[src/rtl/imem_param.sv]
// Instruction memory with a single registered fetch response and a program-load
// write port. Optional per-word even parity is enabled by defining IMEM_PARITY_EN.
module imem_param #(
   parameter int unsigned          DATA_W   = 32,
   parameter int unsigned          DEPTH    = 64,
   parameter logic [DATA_W-1:0]    NOP_WORD = 32'h00000000
) (
   input  logic                     clk,
   input  logic                     rst,
   input  logic                     req_valid,
   output logic                     req_ready,
   input  logic [31:0]              req_addr,
   output logic                     rsp_valid,
   input  logic                     rsp_ready,
   output logic [DATA_W-1:0]        rsp_instr,
   output logic                     rsp_fault,
   output logic                     rsp_perr,
   input  logic                     prog_we,
   input  logic [$clog2(DEPTH)-1:0] prog_idx,
   input  logic [DATA_W-1:0]        prog_data,
   output logic [31:0]              fetch_cnt
);

   localparam int unsigned AW = $clog2(DEPTH);
   localparam logic [32:0] ADDR_LIMIT = 33'(DEPTH) << 2;

   // Handshake: a transfer happens on a rising edge where valid && ready are both
   // high; the response register holds its payload until rsp_ready takes it.

   // Array is never reset; contents survive rst and start out as NOP_WORD.
   logic [DATA_W-1:0] mem_q [DEPTH] = '{default: NOP_WORD};

   logic              rsp_valid_q, rsp_valid_d;
   logic [DATA_W-1:0] rsp_instr_q, rsp_instr_d;
   logic              rsp_fault_q, rsp_fault_d;
   logic              rsp_perr_q,  rsp_perr_d;
   logic [31:0]       fetch_cnt_q, fetch_cnt_d;

   logic              accept;
   logic              addr_fault;
   logic [AW-1:0]     rd_idx;
   logic [DATA_W-1:0] rd_word;
   logic              rd_perr;

   assign req_ready  = !rst && (!rsp_valid_q || rsp_ready);
   assign accept     = req_valid && req_ready;
   assign rd_idx     = req_addr[AW+1:2];
   assign addr_fault = (req_addr[1:0] != 2'b00) || ({1'b0, req_addr} >= ADDR_LIMIT);
   assign rd_word    = mem_q[rd_idx];

`ifdef IMEM_PARITY_EN
   logic par_q [DEPTH] = '{default: ^NOP_WORD};

   always_ff @(posedge clk) begin
      if (prog_we) par_q[prog_idx] <= ^prog_data;
   end

   assign rd_perr = (par_q[rd_idx] != ^rd_word);
`else
   assign rd_perr = 1'b0;
`endif

   // Write uses NBA, so a same-cycle fetch of the same index sees the old word.
   always_ff @(posedge clk) begin
      if (prog_we) mem_q[prog_idx] <= prog_data;
   end

   always_comb begin
      rsp_valid_d = rsp_valid_q;
      rsp_instr_d = rsp_instr_q;
      rsp_fault_d = rsp_fault_q;
      rsp_perr_d  = rsp_perr_q;
      fetch_cnt_d = fetch_cnt_q;
      if (accept) begin
         rsp_valid_d = 1'b1;
         rsp_instr_d = addr_fault ? NOP_WORD : rd_word;
         rsp_fault_d = addr_fault;
         rsp_perr_d  = !addr_fault && rd_perr;
         fetch_cnt_d = fetch_cnt_q + 32'd1;
      end else if (rsp_ready) begin
         rsp_valid_d = 1'b0;
      end
   end

   always_ff @(posedge clk) begin
      if (rst) begin
         rsp_valid_q <= 1'b0;
         rsp_instr_q <= '0;
         rsp_fault_q <= 1'b0;
         rsp_perr_q  <= 1'b0;
         fetch_cnt_q <= '0;
      end else begin
         rsp_valid_q <= rsp_valid_d;
         rsp_instr_q <= rsp_instr_d;
         rsp_fault_q <= rsp_fault_d;
         rsp_perr_q  <= rsp_perr_d;
         fetch_cnt_q <= fetch_cnt_d;
      end
   end

   assign rsp_valid = rsp_valid_q;
   assign rsp_instr = rsp_instr_q;
   assign rsp_fault = rsp_fault_q;
   assign rsp_perr  = rsp_perr_q;
   assign fetch_cnt = fetch_cnt_q;

endmodule

[config.mk]
export PLATFORM = asap7
export DESIGN_NAME = imem_param
export DESIGN_NICKNAME = d
export VERILOG_FILES = /design/src/rtl/imem_param.sv
export SDC_FILE = /design/constraint.sdc
export NUM_CORES = 2
export LEC_CHECK = 0
export BUFFER_PORTS_ARGS = -buffer_cell BUFx2_ASAP7_75t_R
export CELL_PAD_IN_SITES_DETAIL_PLACEMENT = 1
export CELL_PAD_IN_SITES_GLOBAL_PLACEMENT = 1
export CORE_ASPECT_RATIO = 0.5
export CORE_UTILIZATION = 35
export CORNER = TC
export CTS_CLUSTER_DIAMETER = 50
export DETAILED_ROUTE_END_ITERATION = 7
export MAX_ROUTING_LAYER = M5
export PLACE_DENSITY = 0.72
export SLEW_MARGIN = 20
export SYNTH_ARGS = -nofsm -noshare
export SYNTH_HDL_FRONTEND = slang
export SYNTH_SLANG_ARGS = --single-unit
[constraint.sdc]
# times in ps, capacitances in fF
create_clock -name clk -period 310 [get_ports clk]
set_input_delay 15.5 -clock clk [delete_from_list [all_inputs] [get_ports clk]]
set_output_delay 15.5 -clock clk [all_outputs]
set_load 1 [all_outputs]
* Word-level counts from Yosys, hierarchy flattened
Memories as Yosys holds them, arrays and structs flattened. Index checks and enable logic that the tools add are counted.
Word-level totals: register bits 66, RAM bits 2048, input port bits 75, memories 1
Cells by class: $add $sub $neg 1, magnitude comparators 1, mux-type cells 5, reductions and logical operators 8
Memories:
- mem_q | words 64, width 32, read ports 1, clocked after memory_dff 0, wr ports 1, RTL line 31 | logic [DATA_W-1:0] mem_q [DEPTH] = '{default: NOP_WORD};
Operators with widths (count):
- $add A32 B1 Y32 const B | 1
- $ge A32 B9 Y1 const B | 1
- $mux W32 | 1
- $mux W1 | 4
- $reduce_bool A2 Y1 | 2
- $logic_and A1 B1 Y1 | 2
- $logic_not A1 Y1 | 2
- $logic_or A1 B1 Y1 | 2

* Depth between registers and ports, before layout
depth after elaboration 5, gate-level depth with buffers 12, gate-level depth less buffers 7

* Worst setup path before layout
No wires, ideal clock.
kind register to register, from register rsp_valid_q, in the netlist rsp_valid, to register fetch_cnt_q[29], in the netlist fetch_cnt[29], arrival 321.1 ps, path slack -28.3 ps, cell stages (with the launch flop) 9, buffers on the path 1, period minus slack after synthesis 338.3 ps, path through DFFHQNx1 -> NOR2x1 -> OR5x1 -> BUFx3 -> OR4x1 -> OR4x1 -> OR4x1 -> XNOR2x1 -> AND2x2
Between the ends: longest elaborated chain between the ends 4
Ends and longest elaborated chain:
- start, declared | RTL line 33 | logic rsp_valid_q, rsp_valid_d;
- start signal, assigned | RTL line 93 | rsp_valid_q <= rsp_valid_d;
- $logic_not A1 Y1 | RTL line 45 | assign req_ready = !rst && (!rsp_valid_q || rsp_ready);
- $logic_or A1 B1 Y1 | RTL line 45
- $logic_and A1 B1 Y1 | RTL line 45
- $logic_and A1 B1 Y1 | RTL line 46 | assign accept = req_valid && req_ready;
- end signal, assigned | RTL line 97 | fetch_cnt_q <= fetch_cnt_d;
- end, declared | RTL line 37 | logic [31:0] fetch_cnt_q, fetch_cnt_d;
No other way between the ends. A chain may end at the register's enable or synchronous reset.

* Worst setup path after layout
from register fetch_cnt_q[9], in the netlist fetch_cnt[9], to register fetch_cnt_q[31], in the netlist fetch_cnt[31]
Between the ends: longest elaborated chain between the ends 1
Ends and longest elaborated chain:
- $add A32 B1 Y32 | RTL line 79 | fetch_cnt_d = fetch_cnt_q + 32'd1;
No other way between the ends.

==> impl_summary.log <==
[metrics] outcome: complete, but fails checks
[metrics] violations in the final reports: setup timing
[metrics] fill cell count: 22.6k
[metrics] H-tree depth: 3
[metrics] Setup crit start kind: register
[metrics] IR drop worst, VDD: approximately 0.0094 V
[metrics] area taken by flip-flops and latches: slightly above 600 sq um
[metrics] WP data arrival: about 420 ps
[metrics] starting density of the core: 0.352
[metrics] maximum number of pins on one net before global-route repair: 65
[metrics] Worst Slack Setup Final: -15.0 ps
[metrics] final core occ: 0.386
[metrics] final WL: 43.2 mm
[metrics] clock root buffer: BUFx24_ASAP7_75t_R
[metrics] cell taking the most area after synthesis: DFFHQNx1_ASAP7_75t_R
[metrics] maximum fanout along the worst path: 4
[metrics] max-cap check violation count: 0
[metrics] P per Cell Area: roughly 16000 nW/um^2
[metrics] synthesized instance count: ~11k
[metrics] placement row count: roughly 170
[metrics] number of sinks driven by the clock tree: between 2k and 2.5k
[metrics] die height: 46.8 microns
[metrics] routed len/inst: 3.58 microns
[metrics] RePlAce Congestion: 0.662
[metrics] final hold violation count: 0
[metrics] commonest register cell after synthesis: DFFHQNx1_ASAP7_75t_R
[metrics] Slew HR: 0.300
[metrics] transition time at the pin with the least slew margin: ~220 ps
[metrics] worst min-delay path class: input port to register
[metrics] final layout net count: between 10k and 15k
[metrics] synthesized netlist net count: 11.2k
[metrics] dpl hpwl: between 20 and 30 mm
[metrics] FFs w/ async S/R, synth: 0
[metrics] reported leakage power: roughly 1400 nW
[metrics] M2 routed wirelength after detailed routing: roughly 17 mm
[metrics] area of all placed cells without fillers: ~1500 sq um
[metrics] placeable core region: 3990 sq um
[metrics] share of Yosys cell area claimed by the top area cell type: 0.439
[metrics] sum of M3 wire segment lengths after detailed routing: 20.4 mm
[metrics] sequential cell area fraction in the yosys report: 0.439
[metrics] drc violations: 0
[metrics] starting DRC count in detailed routing: 2691
[metrics] Crit. End Element: register
[metrics] number of diodes added for antenna fixing: 0
[metrics] Slew Limit Fails: 0
[metrics] clock tree from TritonCTS: done
[metrics] fraction of final layout cells with drive strength greater than 1: 0.246
[metrics] cell area after synthesis: approximately 1400 sq um
[metrics] kind of critical path: register to register
[metrics] DIE AREA: ~4300 sq um
[metrics] number of input and output port buffers inserted: 141
[metrics] post-synth cell types: 40
[metrics] biggest area contributors in the synthesized netlist: DFFHQNx1_ASAP7_75t_R (44%), AO21x1_ASAP7_75t_R (15%), NOR2x1_ASAP7_75t_R (13%)
[metrics] total routing resource utilization after global routing: 0.151
[metrics] shortest period the worst path allows: 325 ps
[metrics] Max Clock Skew: 17.3 ps
[metrics] RSZ-0062 raised after global routing: yes
[metrics] overflow left after global routing: 0
[metrics] Multi-input gate area: between 600 and 700 sq um
[metrics] wire length of the first global-routing pass: between 60 and 70 mm
[metrics] clock slew at the register clock pins of the worst setup and hold paths: 23 ps
[metrics] via count of the first global-routing pass: slightly above 90k
[metrics] Worst Path Required: roughly 400 ps
[metrics] count of final setup violators: 10
[metrics] most instantiated library cell after synthesis: AO21x1_ASAP7_75t_R
[metrics] Commonest cells post-synth: AO21x1_ASAP7_75t_R (2400), DFFHQNx1_ASAP7_75t_R (2114), NOR2x1_ASAP7_75t_R (2082), BUFx2_ASAP7_75t_R (997), OA211x2_ASAP7_75t_R (789)
[metrics] post-route fraction of the period consumed by the critical path: 1.05
[metrics] number of CTS-inserted buffers: ~110
[metrics] number of warnings reported in the yosys synthesis log: 1
[metrics] final antenna-violating net count: 0
[metrics] number of top-level design ports: between 100 and 150
[metrics] placed cell areas: roughly 1500 sq um
[metrics] mean cell area of the mapped netlist: 0.126 sq um
[metrics] detailed-routing iteration count for the pre-antenna-repair pass: 6
[metrics] area delta synth->final: 9.53%
[metrics] clock network latency to the later pin of the worst-skew pair: between 100 and 150 ps
[metrics] CTS Buffer Depth: 3
[metrics] Fmax: a little over 3000 MHz
[metrics] number of vias per cell: approximately 8.6
[metrics] #FFs+latches synth: 2114
[metrics] via count of the routed design: just over 100k
[metrics] horizontal die dimension: between 90 and 100 microns
[metrics] M4 wirelength from detailed routing: between 5 and 6 mm
==> cell usage in the layout, fill, tap and decap left out, types with 33 or more instances in the layout <==
cell                  count
NOR2x1_ASAP7_75t_R     2082
AND4x1_ASAP7_75t_R       33
AO21x1_ASAP7_75t_R     2399
BUFx24_ASAP7_75t_R      127
AOI21x1_ASAP7_75t_R      47
OA21x2_ASAP7_75t_R       85
BUFx6f_ASAP7_75t_R      329
OR4x1_ASAP7_75t_R       148
DFFHQNx1_ASAP7_75t_R   2114
AND3x1_ASAP7_75t_R       68
BUFx10_ASAP7_75t_R       46
AND2x2_ASAP7_75t_R      318
OR3x1_ASAP7_75t_R       164
BUFx2_ASAP7_75t_R       370
INVx1_ASAP7_75t_R       714
AOI211x1_ASAP7_75t_R     81
BUFx3_ASAP7_75t_R       511
OA211x2_ASAP7_75t_R     789
OR2x2_ASAP7_75t_R       120
NAND2x1_ASAP7_75t_R     708
==> logic make-up (layout without fill, tap and decap cells) <==
family | after synthesis | count (layout) | share of synthesized area
buffers and inverters | 1809 | 2178 | 0.0803
xor gates and xnor gates | 22 | 22 | 0.00257
DFF | 2114 | 2114 | 0.439
and+or+nand+nor | 3663 | 3663 | 0.231
other | 1 | 1 | 0.0000311
AOI/OAI and AO/OA | 3528 | 3528 | 0.248
==> registers in the layout (all words and copies together) (netlist names) <==
signal / cells
rsp_fault: 1
mem_q: 2048
fetch_cnt: 32
rsp_valid: 1
rsp_instr: 32
==> power by group <==
part	switching (W)	internal [W]
combinational	0.00201	0.00294
sequential	0.00122	0.0107
clock	0.00305	0.00424
==> repair_timing <==
action                      CTS  global route
setup endpoints to repair    28            39
setup buffers                11             4
hold buffers                220             0
hold endpoints to repair   2006             0
pin swaps                    16            16
==> area by class of cell <==
type / instances / share of cell area
Clock buffer: 168 / 0.0377
Clock inverter: 35 / 0.00362
Inverter: 719 / 0.0206
Multi-Input combinational cell: 7213 / 0.439
Sequential cell: 2114 / 0.401
Tap cell: 580 / 0.0110
Tie cell: 1 / 0.0000284
Timing Repair Buffer: 1256 / 0.0871
==> metal layers <==
| metal | global-route usage | share of wire | vias to the layer above |
|---|---|---|---|
| M7 | - | 0 | - |
| M1 | - | - | 37500 |
| M2 | 0.283 | 0.39 | 59600 |
| M4 | 0.0311 | 0.12 | 512 |
| M5 | 0.0157 | 0.020 | 0 |
| M6 | - | 0 | 0 |
| M3 | 0.234 | 0.47 | 6161 |
==> worst max-delay path, cell delays in order (launching register included) <==
cell and delay [ps]:
DFFHQNx1_ASAP7_75t_R 54, OR5x1_ASAP7_75t_R 56, BUFx3_ASAP7_75t_R 24, OR4x2_ASAP7_75t_R 52, OR3x1_ASAP7_75t_R 37, OR3x1_ASAP7_75t_R 32
XNOR2x2_ASAP7_75t_R 29, AND2x2_ASAP7_75t_R 19
==> path summary, 6_finish.rpt <==
check                                      to  slack, ps  cells past startpoint          start
worst max-delay path            fetch_cnt[31]        -15                      7   fetch_cnt[9]
worst min-delay path            mem_q[14][31]         11                      6  prog_data[31]
worst max register to register  fetch_cnt[31]        -15                      7   fetch_cnt[9]
worst min register to register  rsp_instr[15]         57                      1  rsp_instr[15]
==> stage by stage <==
step | hold slack (ps) | std cells | setup TNS [ps] | setup WS [ps] | power, W
2_1_floorplan | 26.4 | 11100 | -148 | -25.7 | 0.0163
3_3_place_gp | 52.7 | 11600 | -1690 | -68.7 | 0.0169
3_5_place_dp | 52.3 | 11600 | -1751 | -65.4 | 0.0170
4_1_cts | 0.180 | 12100 | -68.2 | -14.0 | 0.0241
5_1_grt | 1.48 | 12100 | -280 | -24.7 | 0.0247
6_report | 10.5 | 12100 | -81.8 | -15.0 | 0.0241
Power figures use the tool's default switching activity.
